**src/rtl/pipeline_defs.sv**
```systemverilog
`default_nettype none
// ============================================================================
//  Module   : pipeline_defs (package)
//  Purpose  : Shared constants for the MIPS pipeline: opcode and funct codes,
//             ALU operation encodings, the link register index, and the
//             ID/EX control bundle together with its bubble value.
//  Revision : 1.0 - initial release
// ============================================================================
package pipeline_defs;

    // Primary opcodes (instr[31:26])
    localparam logic [5:0] c_opc_rtype = 6'h00;
    localparam logic [5:0] c_opc_j     = 6'h02;
    localparam logic [5:0] c_opc_jal   = 6'h03;
    localparam logic [5:0] c_opc_beq   = 6'h04;
    localparam logic [5:0] c_opc_bne   = 6'h05;
    localparam logic [5:0] c_opc_addi  = 6'h08;
    localparam logic [5:0] c_opc_andi  = 6'h0C;
    localparam logic [5:0] c_opc_ori   = 6'h0D;
    localparam logic [5:0] c_opc_xori  = 6'h0E;
    localparam logic [5:0] c_opc_lui   = 6'h0F;
    localparam logic [5:0] c_opc_lw    = 6'h23;
    localparam logic [5:0] c_opc_sw    = 6'h2B;

    // R-type function codes (instr[5:0])
    localparam logic [5:0] c_fn_sll = 6'h00;
    localparam logic [5:0] c_fn_srl = 6'h02;
    localparam logic [5:0] c_fn_sra = 6'h03;
    localparam logic [5:0] c_fn_jr  = 6'h08;
    localparam logic [5:0] c_fn_mul = 6'h18;
    localparam logic [5:0] c_fn_div = 6'h1A;
    localparam logic [5:0] c_fn_add = 6'h20;
    localparam logic [5:0] c_fn_sub = 6'h22;
    localparam logic [5:0] c_fn_and = 6'h24;
    localparam logic [5:0] c_fn_or  = 6'h25;
    localparam logic [5:0] c_fn_xor = 6'h26;

    // ALU operations: op[1:0] selects the group, op[3:2] the member
    localparam logic [3:0] c_alu_add  = 4'b0000;
    localparam logic [3:0] c_alu_sub  = 4'b0100;
    localparam logic [3:0] c_alu_mul  = 4'b1000;
    localparam logic [3:0] c_alu_div  = 4'b1100;
    localparam logic [3:0] c_alu_and  = 4'b0001;
    localparam logic [3:0] c_alu_or   = 4'b0101;
    localparam logic [3:0] c_alu_xor  = 4'b1001;
    localparam logic [3:0] c_alu_lui  = 4'b1101;
    localparam logic [3:0] c_alu_sll  = 4'b0010;
    localparam logic [3:0] c_alu_srl  = 4'b1010;
    localparam logic [3:0] c_alu_sra  = 4'b1110;
    localparam logic [3:0] c_alu_pass = 4'b0011;

    localparam logic [4:0] REG_RA = 5'd31;

    typedef struct packed {
        logic [3:0] op;
        logic       aluimm;
        logic       shift;
        logic       jal;
        logic [4:0] rw;
        logic       wreg;
        logic       m2reg;
        logic       wmem;
    } ctrl_t;

    localparam ctrl_t c_ctrl_bubble = '0;

    function automatic logic [31:0] sext16(input logic [15:0] v);
        return {{16{v[15]}}, v};
    endfunction

endpackage : pipeline_defs
`default_nettype wire

```
**src/rtl/stage_id_regfile.sv**
```systemverilog
`default_nettype none
// ============================================================================
//  Module   : stage_id_regfile
//  Purpose  : 32 x 32-bit register file, two read ports and one write port.
//             r0 always reads zero. A write in the same cycle as a read of
//             the same register returns the new value (write-through).
//  Ports    : clk, rst        - clock and synchronous active-high clear
//             i_ra_a, i_ra_b  - read addresses
//             o_rd_a, o_rd_b  - read data
//             i_we, i_wa, i_wd- write enable, address and data
//  Revision : 1.0 - initial release
// ============================================================================
module stage_id_regfile (
    input  logic        clk,
    input  logic        rst,
    input  logic [4:0]  i_ra_a,
    input  logic [4:0]  i_ra_b,
    output logic [31:0] o_rd_a,
    output logic [31:0] o_rd_b,
    input  logic        i_we,
    input  logic [4:0]  i_wa,
    input  logic [31:0] i_wd
);

    logic [31:0] r_mem [32];

    // Reset takes priority over a coincident write.
    always_ff @(posedge clk) begin
        if (rst) begin
            for (int i = 0; i < 32; i++) begin
                r_mem[i] <= '0;
            end
        end else if (i_we && (i_wa != 5'd0)) begin
            r_mem[i_wa] <= i_wd;
        end
    end

    always_comb begin
        o_rd_a = r_mem[i_ra_a];
        if (i_ra_a == 5'd0) begin
            o_rd_a = '0;
        end else if (i_we && (i_wa == i_ra_a)) begin
            o_rd_a = i_wd;
        end
    end

    always_comb begin
        o_rd_b = r_mem[i_ra_b];
        if (i_ra_b == 5'd0) begin
            o_rd_b = '0;
        end else if (i_we && (i_wa == i_ra_b)) begin
            o_rd_b = i_wd;
        end
    end

endmodule : stage_id_regfile
`default_nettype wire

```
**src/rtl/stage_id.sv**
```systemverilog
`default_nettype none
// ============================================================================
//  Module   : stage_id
//  Purpose  : Instruction-decode stage of the 5-stage MIPS pipeline. Decodes
//             the IF/ID instruction, reads the register file with EX/MEM/WB
//             forwarding, detects load-use hazards, resolves branches and
//             jumps, and owns the ID/EX pipeline register.
//  Ports    : clock, reset_0              - clock, sync active-high reset
//             instr_id, pc_id, valid_id   - IF/ID instruction, PC, valid
//             ans_fwd_ex                  - EX result for forwarding
//             mem_rw/data/we, wb_rw/data/we - MEM and WB write-back info
//             a_ex..wmem_ex               - ID/EX operand/control bundle
//             stall                       - hold PC and IF/ID
//             branch_taken, branch_target - IF redirect
//             illegal                     - unsupported instruction seen
//  Revision : 1.0 - initial release
// ============================================================================
module stage_id
    import pipeline_defs::*;
#(
    parameter logic [31:0] RESET_PC = 32'h0000_0000
) (
    input  logic        clock,
    input  logic        reset_0,
    input  logic [31:0] instr_id,
    input  logic [31:0] pc_id,
    input  logic        valid_id,
    input  logic [31:0] ans_fwd_ex,
    input  logic [4:0]  mem_rw,
    input  logic [4:0]  wb_rw,
    input  logic [31:0] mem_data,
    input  logic [31:0] wb_data,
    input  logic        mem_we,
    input  logic        wb_we,
    output logic [31:0] a_ex,
    output logic [31:0] b_ex,
    output logic [31:0] imm_ex,
    output logic [31:0] pc_ex,
    output logic [3:0]  op_ex,
    output logic        aluimm_ex,
    output logic        shift_ex,
    output logic        jal_ex,
    output logic [4:0]  rw_ex,
    output logic        wreg_ex,
    output logic        m2reg_ex,
    output logic        wmem_ex,
    output logic        stall,
    output logic        branch_taken,
    output logic [31:0] branch_target,
    output logic        illegal
);

    logic [5:0]  w_opc;
    logic [4:0]  w_rs;
    logic [4:0]  w_rt;
    logic [4:0]  w_rd;
    logic [5:0]  w_funct;
    logic [31:0] w_rf_a;
    logic [31:0] w_rf_b;
    logic [31:0] w_fwd_a;
    logic [31:0] w_fwd_b;
    logic [31:0] w_imm;
    logic [31:0] w_pc4;
    ctrl_t       w_ctrl;
    logic        w_legal;
    logic        w_zext;
    logic        w_use_rs;
    logic        w_use_rt;
    logic        w_is_beq;
    logic        w_is_bne;
    logic        w_is_jump;
    logic        w_is_jr;
    logic        w_stall;
    logic        w_cond;
    logic        w_ex_fwd_ok;

    ctrl_t       r_ctrl;
    logic [31:0] r_a;
    logic [31:0] r_b;
    logic [31:0] r_imm;
    logic [31:0] r_pc;
    logic        r_illegal;

    assign w_opc   = instr_id[31:26];
    assign w_rs    = instr_id[25:21];
    assign w_rt    = instr_id[20:16];
    assign w_rd    = instr_id[15:11];
    assign w_funct = instr_id[5:0];

    stage_id_regfile u_regfile (
        .clk    (clock),
        .rst    (reset_0),
        .i_ra_a (w_rs),
        .i_ra_b (w_rt),
        .o_rd_a (w_rf_a),
        .o_rd_b (w_rf_b),
        .i_we   (wb_we),
        .i_wa   (wb_rw),
        .i_wd   (wb_data)
    );

    // A load in EX has no result yet, so it must not forward; that case is
    // covered by the load-use stall instead.
    assign w_ex_fwd_ok = r_ctrl.wreg & ~r_ctrl.m2reg;

    function automatic logic [31:0] fwd_sel(
        input logic [4:0]  src,
        input logic [31:0] rf_val,
        input logic        ex_ok,
        input logic [4:0]  ex_rw,
        input logic [31:0] ex_val,
        input logic        m_we,
        input logic [4:0]  m_rw,
        input logic [31:0] m_val,
        input logic        b_we,
        input logic [4:0]  b_rw,
        input logic [31:0] b_val
    );
        if (src == 5'd0)                   return 32'd0;
        else if (ex_ok && (ex_rw == src))  return ex_val;
        else if (m_we && (m_rw == src))    return m_val;
        else if (b_we && (b_rw == src))    return b_val;
        else                               return rf_val;
    endfunction

    always_comb begin
        w_fwd_a = fwd_sel(w_rs, w_rf_a, w_ex_fwd_ok, r_ctrl.rw, ans_fwd_ex,
                          mem_we, mem_rw, mem_data, wb_we, wb_rw, wb_data);
        w_fwd_b = fwd_sel(w_rt, w_rf_b, w_ex_fwd_ok, r_ctrl.rw, ans_fwd_ex,
                          mem_we, mem_rw, mem_data, wb_we, wb_rw, wb_data);
    end

    // Instruction decode
    always_comb begin
        w_ctrl        = c_ctrl_bubble;
        w_ctrl.op     = c_alu_add;
        w_ctrl.aluimm = 1'b1;
        w_ctrl.shift  = 1'b1;
        w_ctrl.jal    = 1'b1;
        w_legal       = 1'b1;
        w_zext        = 1'b0;
        w_use_rs      = 1'b0;
        w_use_rt      = 1'b0;
        w_is_beq      = 1'b0;
        w_is_bne      = 1'b0;
        w_is_jump     = 1'b0;
        w_is_jr       = 1'b0;

        case (w_opc)
            c_opc_rtype: begin
                w_use_rs    = 1'b1;
                w_use_rt    = 1'b1;
                w_ctrl.rw   = w_rd;
                w_ctrl.wreg = 1'b1;
                case (w_funct)
                    c_fn_add: w_ctrl.op = c_alu_add;
                    c_fn_sub: w_ctrl.op = c_alu_sub;
                    c_fn_mul: w_ctrl.op = c_alu_mul;
                    c_fn_div: w_ctrl.op = c_alu_div;
                    c_fn_and: w_ctrl.op = c_alu_and;
                    c_fn_or:  w_ctrl.op = c_alu_or;
                    c_fn_xor: w_ctrl.op = c_alu_xor;
                    c_fn_sll, c_fn_srl, c_fn_sra: begin
                        // Shift amount comes from imm_ex; rs is not read.
                        w_use_rs     = 1'b0;
                        w_ctrl.shift = 1'b0;
                        w_ctrl.op    = (w_funct == c_fn_sll) ? c_alu_sll :
                                       (w_funct == c_fn_srl) ? c_alu_srl :
                                                               c_alu_sra;
                    end
                    c_fn_jr: begin
                        w_use_rt    = 1'b0;
                        w_ctrl.rw   = 5'd0;
                        w_ctrl.wreg = 1'b0;
                        w_is_jr     = 1'b1;
                    end
                    default: w_legal = 1'b0;
                endcase
            end
            c_opc_addi: begin
                w_use_rs      = 1'b1;
                w_ctrl.aluimm = 1'b0;
                w_ctrl.rw     = w_rt;
                w_ctrl.wreg   = 1'b1;
            end
            c_opc_andi, c_opc_ori, c_opc_xori: begin
                w_use_rs      = 1'b1;
                w_zext        = 1'b1;
                w_ctrl.aluimm = 1'b0;
                w_ctrl.rw     = w_rt;
                w_ctrl.wreg   = 1'b1;
                w_ctrl.op     = (w_opc == c_opc_andi) ? c_alu_and :
                                (w_opc == c_opc_ori)  ? c_alu_or  :
                                                        c_alu_xor;
            end
            c_opc_lui: begin
                w_zext        = 1'b1;
                w_ctrl.op     = c_alu_lui;
                w_ctrl.aluimm = 1'b0;
                w_ctrl.rw     = w_rt;
                w_ctrl.wreg   = 1'b1;
            end
            c_opc_lw: begin
                w_use_rs      = 1'b1;
                w_ctrl.aluimm = 1'b0;
                w_ctrl.rw     = w_rt;
                w_ctrl.wreg   = 1'b1;
                w_ctrl.m2reg  = 1'b1;
            end
            c_opc_sw: begin
                w_use_rs      = 1'b1;
                w_use_rt      = 1'b1;
                w_ctrl.aluimm = 1'b0;
                w_ctrl.wmem   = 1'b1;
            end
            c_opc_beq, c_opc_bne: begin
                w_use_rs = 1'b1;
                w_use_rt = 1'b1;
                w_is_beq = (w_opc == c_opc_beq);
                w_is_bne = (w_opc == c_opc_bne);
            end
            c_opc_j: begin
                w_is_jump = 1'b1;
            end
            c_opc_jal: begin
                w_is_jump   = 1'b1;
                w_ctrl.op   = c_alu_pass;
                w_ctrl.jal  = 1'b0;
                w_ctrl.rw   = REG_RA;
                w_ctrl.wreg = 1'b1;
            end
            default: w_legal = 1'b0;
        endcase

        // r0 is never a real destination.
        if (w_ctrl.rw == 5'd0) begin
            w_ctrl.wreg = 1'b0;
        end
    end

    assign w_imm = w_zext ? {16'd0, instr_id[15:0]} : sext16(instr_id[15:0]);
    assign w_pc4 = pc_id + 32'd4;

    assign w_stall = valid_id & w_legal & r_ctrl.m2reg & (r_ctrl.rw != 5'd0) &
                     ((w_use_rs & (w_rs == r_ctrl.rw)) |
                      (w_use_rt & (w_rt == r_ctrl.rw)));

    assign w_cond = (w_is_beq & (w_fwd_a == w_fwd_b)) |
                    (w_is_bne & (w_fwd_a != w_fwd_b)) |
                    w_is_jump | w_is_jr;

    always_comb begin
        branch_target = w_pc4 + {w_imm[29:0], 2'b00};
        if (w_is_jump) begin
            branch_target = {w_pc4[31:28], instr_id[25:0], 2'b00};
        end else if (w_is_jr) begin
            branch_target = w_fwd_a;
        end
    end

    assign stall        = w_stall;
    assign branch_taken = valid_id & w_legal & ~w_stall & w_cond;

    // ID/EX pipeline register
    always_ff @(posedge clock) begin
        if (reset_0) begin
            r_ctrl    <= c_ctrl_bubble;
            r_a       <= '0;
            r_b       <= '0;
            r_imm     <= '0;
            r_pc      <= RESET_PC;
            r_illegal <= 1'b0;
        end else begin
            r_a       <= w_fwd_a;
            r_b       <= w_fwd_b;
            r_imm     <= w_imm;
            r_pc      <= pc_id;
            r_ctrl    <= (valid_id && w_legal && !w_stall) ? w_ctrl : c_ctrl_bubble;
            r_illegal <= valid_id & ~w_legal;
        end
    end

    assign a_ex      = r_a;
    assign b_ex      = r_b;
    assign imm_ex    = r_imm;
    assign pc_ex     = r_pc;
    assign op_ex     = r_ctrl.op;
    assign aluimm_ex = r_ctrl.aluimm;
    assign shift_ex  = r_ctrl.shift;
    assign jal_ex    = r_ctrl.jal;
    assign rw_ex     = r_ctrl.rw;
    assign wreg_ex   = r_ctrl.wreg;
    assign m2reg_ex  = r_ctrl.m2reg;
    assign wmem_ex   = r_ctrl.wmem;
    assign illegal   = r_illegal;

endmodule : stage_id
`default_nettype wire

```
**config.mk**
```make
export PLATFORM = asap7
export DESIGN_NAME = stage_id
export DESIGN_NICKNAME = d
export VERILOG_FILES = /design/src/rtl/pipeline_defs.sv /design/src/rtl/stage_id_regfile.sv /design/src/rtl/stage_id.sv
export SDC_FILE = /design/constraint.sdc
export NUM_CORES = 2
export LEC_CHECK = 0
export BUFFER_PORTS_ARGS = -buffer_cell BUFx2_ASAP7_75t_R
export CORE_MARGIN = 0.75
export CORE_UTILIZATION = 40
export CORNER = BC
export DETAILED_ROUTE_END_ITERATION = 7
export GPL_ROUTABILITY_DRIVEN = 0
export SLEW_MARGIN = 20
export SYNTH_ARGS = -nofsm -noshare
export SYNTH_HDL_FRONTEND = slang
export SYNTH_SLANG_ARGS = --single-unit
```
**constraint.sdc**
```tcl
# times in ps, capacitances in fF
create_clock -name clock -period 450 [get_ports clock]
set_clock_uncertainty 10 [all_clocks]
set_input_delay 0 -clock clock [delete_from_list [all_inputs] [get_ports clock]]
set_output_delay 0 -clock clock [all_outputs]
set_load 3 [all_outputs]
```
==> flow_summary.toml <==
[run_status]
status = "finished, violations left"
violations = "negative setup slack"

[finish]
antennaDiodeCount = 0
n_fill_cell = 12100
layout.nets = 9895
fin_area_um2 = 1160
instances_no_fill = 10300
syn_to_final_growth_pct = 12.0
utilization_pct = 45.0
drive_gt1_share_pct = 45.0

[critical_path]
r2r_start = "rw_ex[3]"
critPathMaxFanout = 3
slowest_stage = "DFFHQNx1"
cp_num_buf_inv = 3
crit_chain = "BUFx3 > NAND2x1 > OA211x2 > OA21x2 > OA33x2 > AND4x1 > AO221x1 > AOI21x1 > XNOR2x2 > OR4x1 > OR5x1 > OR5x1 > BUFx3 > NOR2x1 > OR3x1 > BUFx3"
slowest_delay_ps = 46
criticalPathCategory = "register to output pin"
rrSetupSlack_ps = 143
critPathArrivalTime_ps = 460
critPathMostFrequentCell = "BUFx3"
worst_r2r_endpoint = "b_ex[6]"
cp_top_family = "simple AND/OR/NAND/NOR gates"
cp-start-kind = "register"
reg2reg_depth = 11
crit_required_ps = 440
cp-end-kind = "output pin"

[synth]
netlist_instances = 8846
yosys-top-cells-count = "DFFHQNx1, INVx1, OA21x2"
yosysMostFrequentCell = "DFFHQNx1"
synthFlopType = "DFFHQNx1"
avgSynthCellArea_um2 = 0.118
ys_seq_area_share_pct = 31.5
synthTopCellsByArea = "DFFHQNx1, OA21x2, OA211x2"
yosys_warnings = 1
synth_top_cell_by_area = "DFFHQNx1"
async_flop_share_pct = 0
synth_seq_cells = 1122
synth_area_um2 = 1040
synth_top_area_share_pct = 31.5
ys_types = 50
synthesis.nets = 9022

[sta]
worst_pin_slew_ps = 271
setup_ws_ps = -20.0
rsz0062_at_grt = "yes"
timing.hold.ws_ps = 15.0
period_needed_ps = 470
relSlewSlack_pct = 15.2
fmax_mhz = 2130
setup_viol = 1
timing.final.crit_share_pct = 104
hold_viol = 0
slew_violations = 0

[clock_tree]
clk_pin_slew_worst_paths_ps = 21
htreeDepth = 2
root_buffer = "BUFx16f"
cts_tree = "done"
insertion_delay_ps = 85
cts-buffers-inserted = 60
cts.sinks = 1122
clockBufferDepth = 3

[routing]
vias = 95000
drc = 0
routed_wl_um = 38600
vias_per_cell = 9.19
ant_nets = 0
drtPass1Iterations = 6
dr.first_iter.drc_count = 2845
post_drt_wl_per_cell_um = 3.73

[worst_hold_path]
whs_path_depth = 6
min_from = "wb_data[9]"
hold_class = "input port to register"
worst_hold_path.endpoint = "u_regfile.r_mem[11][9]"

[pwr]
pwr-share-clk_pct = 38.1
vdd_drop_max_mv = 5.36
p_int_mw = 7.10
seq_power_share_pct = 40.0
power_frac_comb_pct = 22.0
power_leakage_nw = 814
power_density_nw_per_um2 = 8380
switchingPower_mw = 2.65
p_sw_share_pct = 27.2

[job]
drv_cap = 0

[die]
coreArea_um2 = 2580
die_y_um = 52.5
start_util_pct = 40.2
die_w_um = 52.5
rows = 188
io_pins = 353
dieArea_um2 = 2750

[place]
dp_cells = 9083
place_area_um2 = 1040
hpwl_um = 23400
dp_slack_ps = 2.94
portBuffers = 352

[grt]
grt_max_degree = 146
grt_use_total_pct = 16.0
overflow = 0
grt_pass1_vias = 78700
grt_first_pass_wirelength_um = 53200
==> area by class of cell <==
type                       instances  area [um^2]  area share (%)
timing repair buffer            1849          150            12.9
clock buffer                      97         33.4            2.87
clock inverter                    16         1.56           0.134
tap                              566         16.5            1.42
multi-input combinational       5568          586            50.3
sequential                      1122          327            28.1
inverter                        1118         49.1            4.22
==> flip-flops by register name, summed over array words and instances (netlist names), 4 cells and up <==
signal	cells
imm_ex	18
b_ex	32
op_ex	4
rw_ex	5
u_regfile.r_mem	992
a_ex	32
pc_ex	32
==> stage by stage <==
step,power [mW],setup TNS [ps]
after floorplan,5.46,0
after global placement,5.83,0
after detailed placement,5.83,0
after CTS,9.68,-36.3
after global routing,9.88,-31.9
final,9.76,-20.0
==> logic make-up (layout without fill, tap and decap cells) <==
family / after synthesis / in the layout / synth area share (%)
simple gates: 1829 / 1830 / 15.7
flops: 1122 / 1122 / 31.5
fa+ha+maj: 6 / 6 / 0.0828
xor+xnor: 144 / 144 / 2.23
compound gates: 3588 / 3588 / 38.2
buf+inv: 2157 / 3080 / 12.2
==> placed cells by master, fill, tap and decap left out, drive strengths merged, types with 88 or more instances in the layout <==
cell type     n
DFFHQN     1122
OA211       910
INV        1134
AO221       127
OAI21       333
OA21       1112
AND4         88
AO32        517
BUF        1946
AO21        432
AND2        153
NAND2       952
XNOR2        93
NOR2        102
OR3         403
==> power groups by stage <==
stage | Sequential [mW] | Combinational (mW) | Clock, mW
final | 3.90 | 2.14 | 3.71
after global routing | 3.90 | 2.18 | 3.80
after CTS | 3.90 | 2.08 | 3.70
after detailed placement | 4.03 | 1.80 | 0
after global placement | 4.03 | 1.80 | 0
after floorplan | 4.02 | 1.43 | 0
==> tightest hold or removal path: stages <==
cell and delay, ps:
BUFx2 12, BUFx2 14, BUFx2 14, BUFx2 14, BUFx2 31, OA21x2 26
==> per-layer routing <==
layer | GRT usage, % | wire length [um]
M2 | 35.9 | 12400
M5 | 3.14 | 1260
M4 | 6.11 | 6550
M6 | 0 | 21
M7 | 0 | 0
M3 | 32.5 | 18300
==> repair_timing <==
| action | CTS | global route |
|---|---|---|
| gates resized for setup | 17 | 0 |
| pin swaps | 14 | 7 |
| setup buffers | 13 | 1 |
| gates cloned | 2 | 0 |
| setup endpoints to repair | 1 | 1 |
| hold endpoints to repair | 1122 | 0 |
| hold buffers | 1119 | 0 |
==> worst max path at each step <==
stage	from	slack, ps	end	cells after the start
6_report	u_regfile.r_mem[11][28]	-20	branch_taken	16
2_1_floorplan	pc_id[9]	76	branch_target[30]	15
5_1_grt	u_regfile.r_mem[11][28]	-32	branch_taken	16
4_1_cts	rw_ex[2]	-36	branch_taken	14
3_5_place_dp	instr_id[17]	3	branch_taken	16
3_3_place_gp	instr_id[17]	7	branch_taken	16
Note: power is estimated with default switching activity, not from simulation.
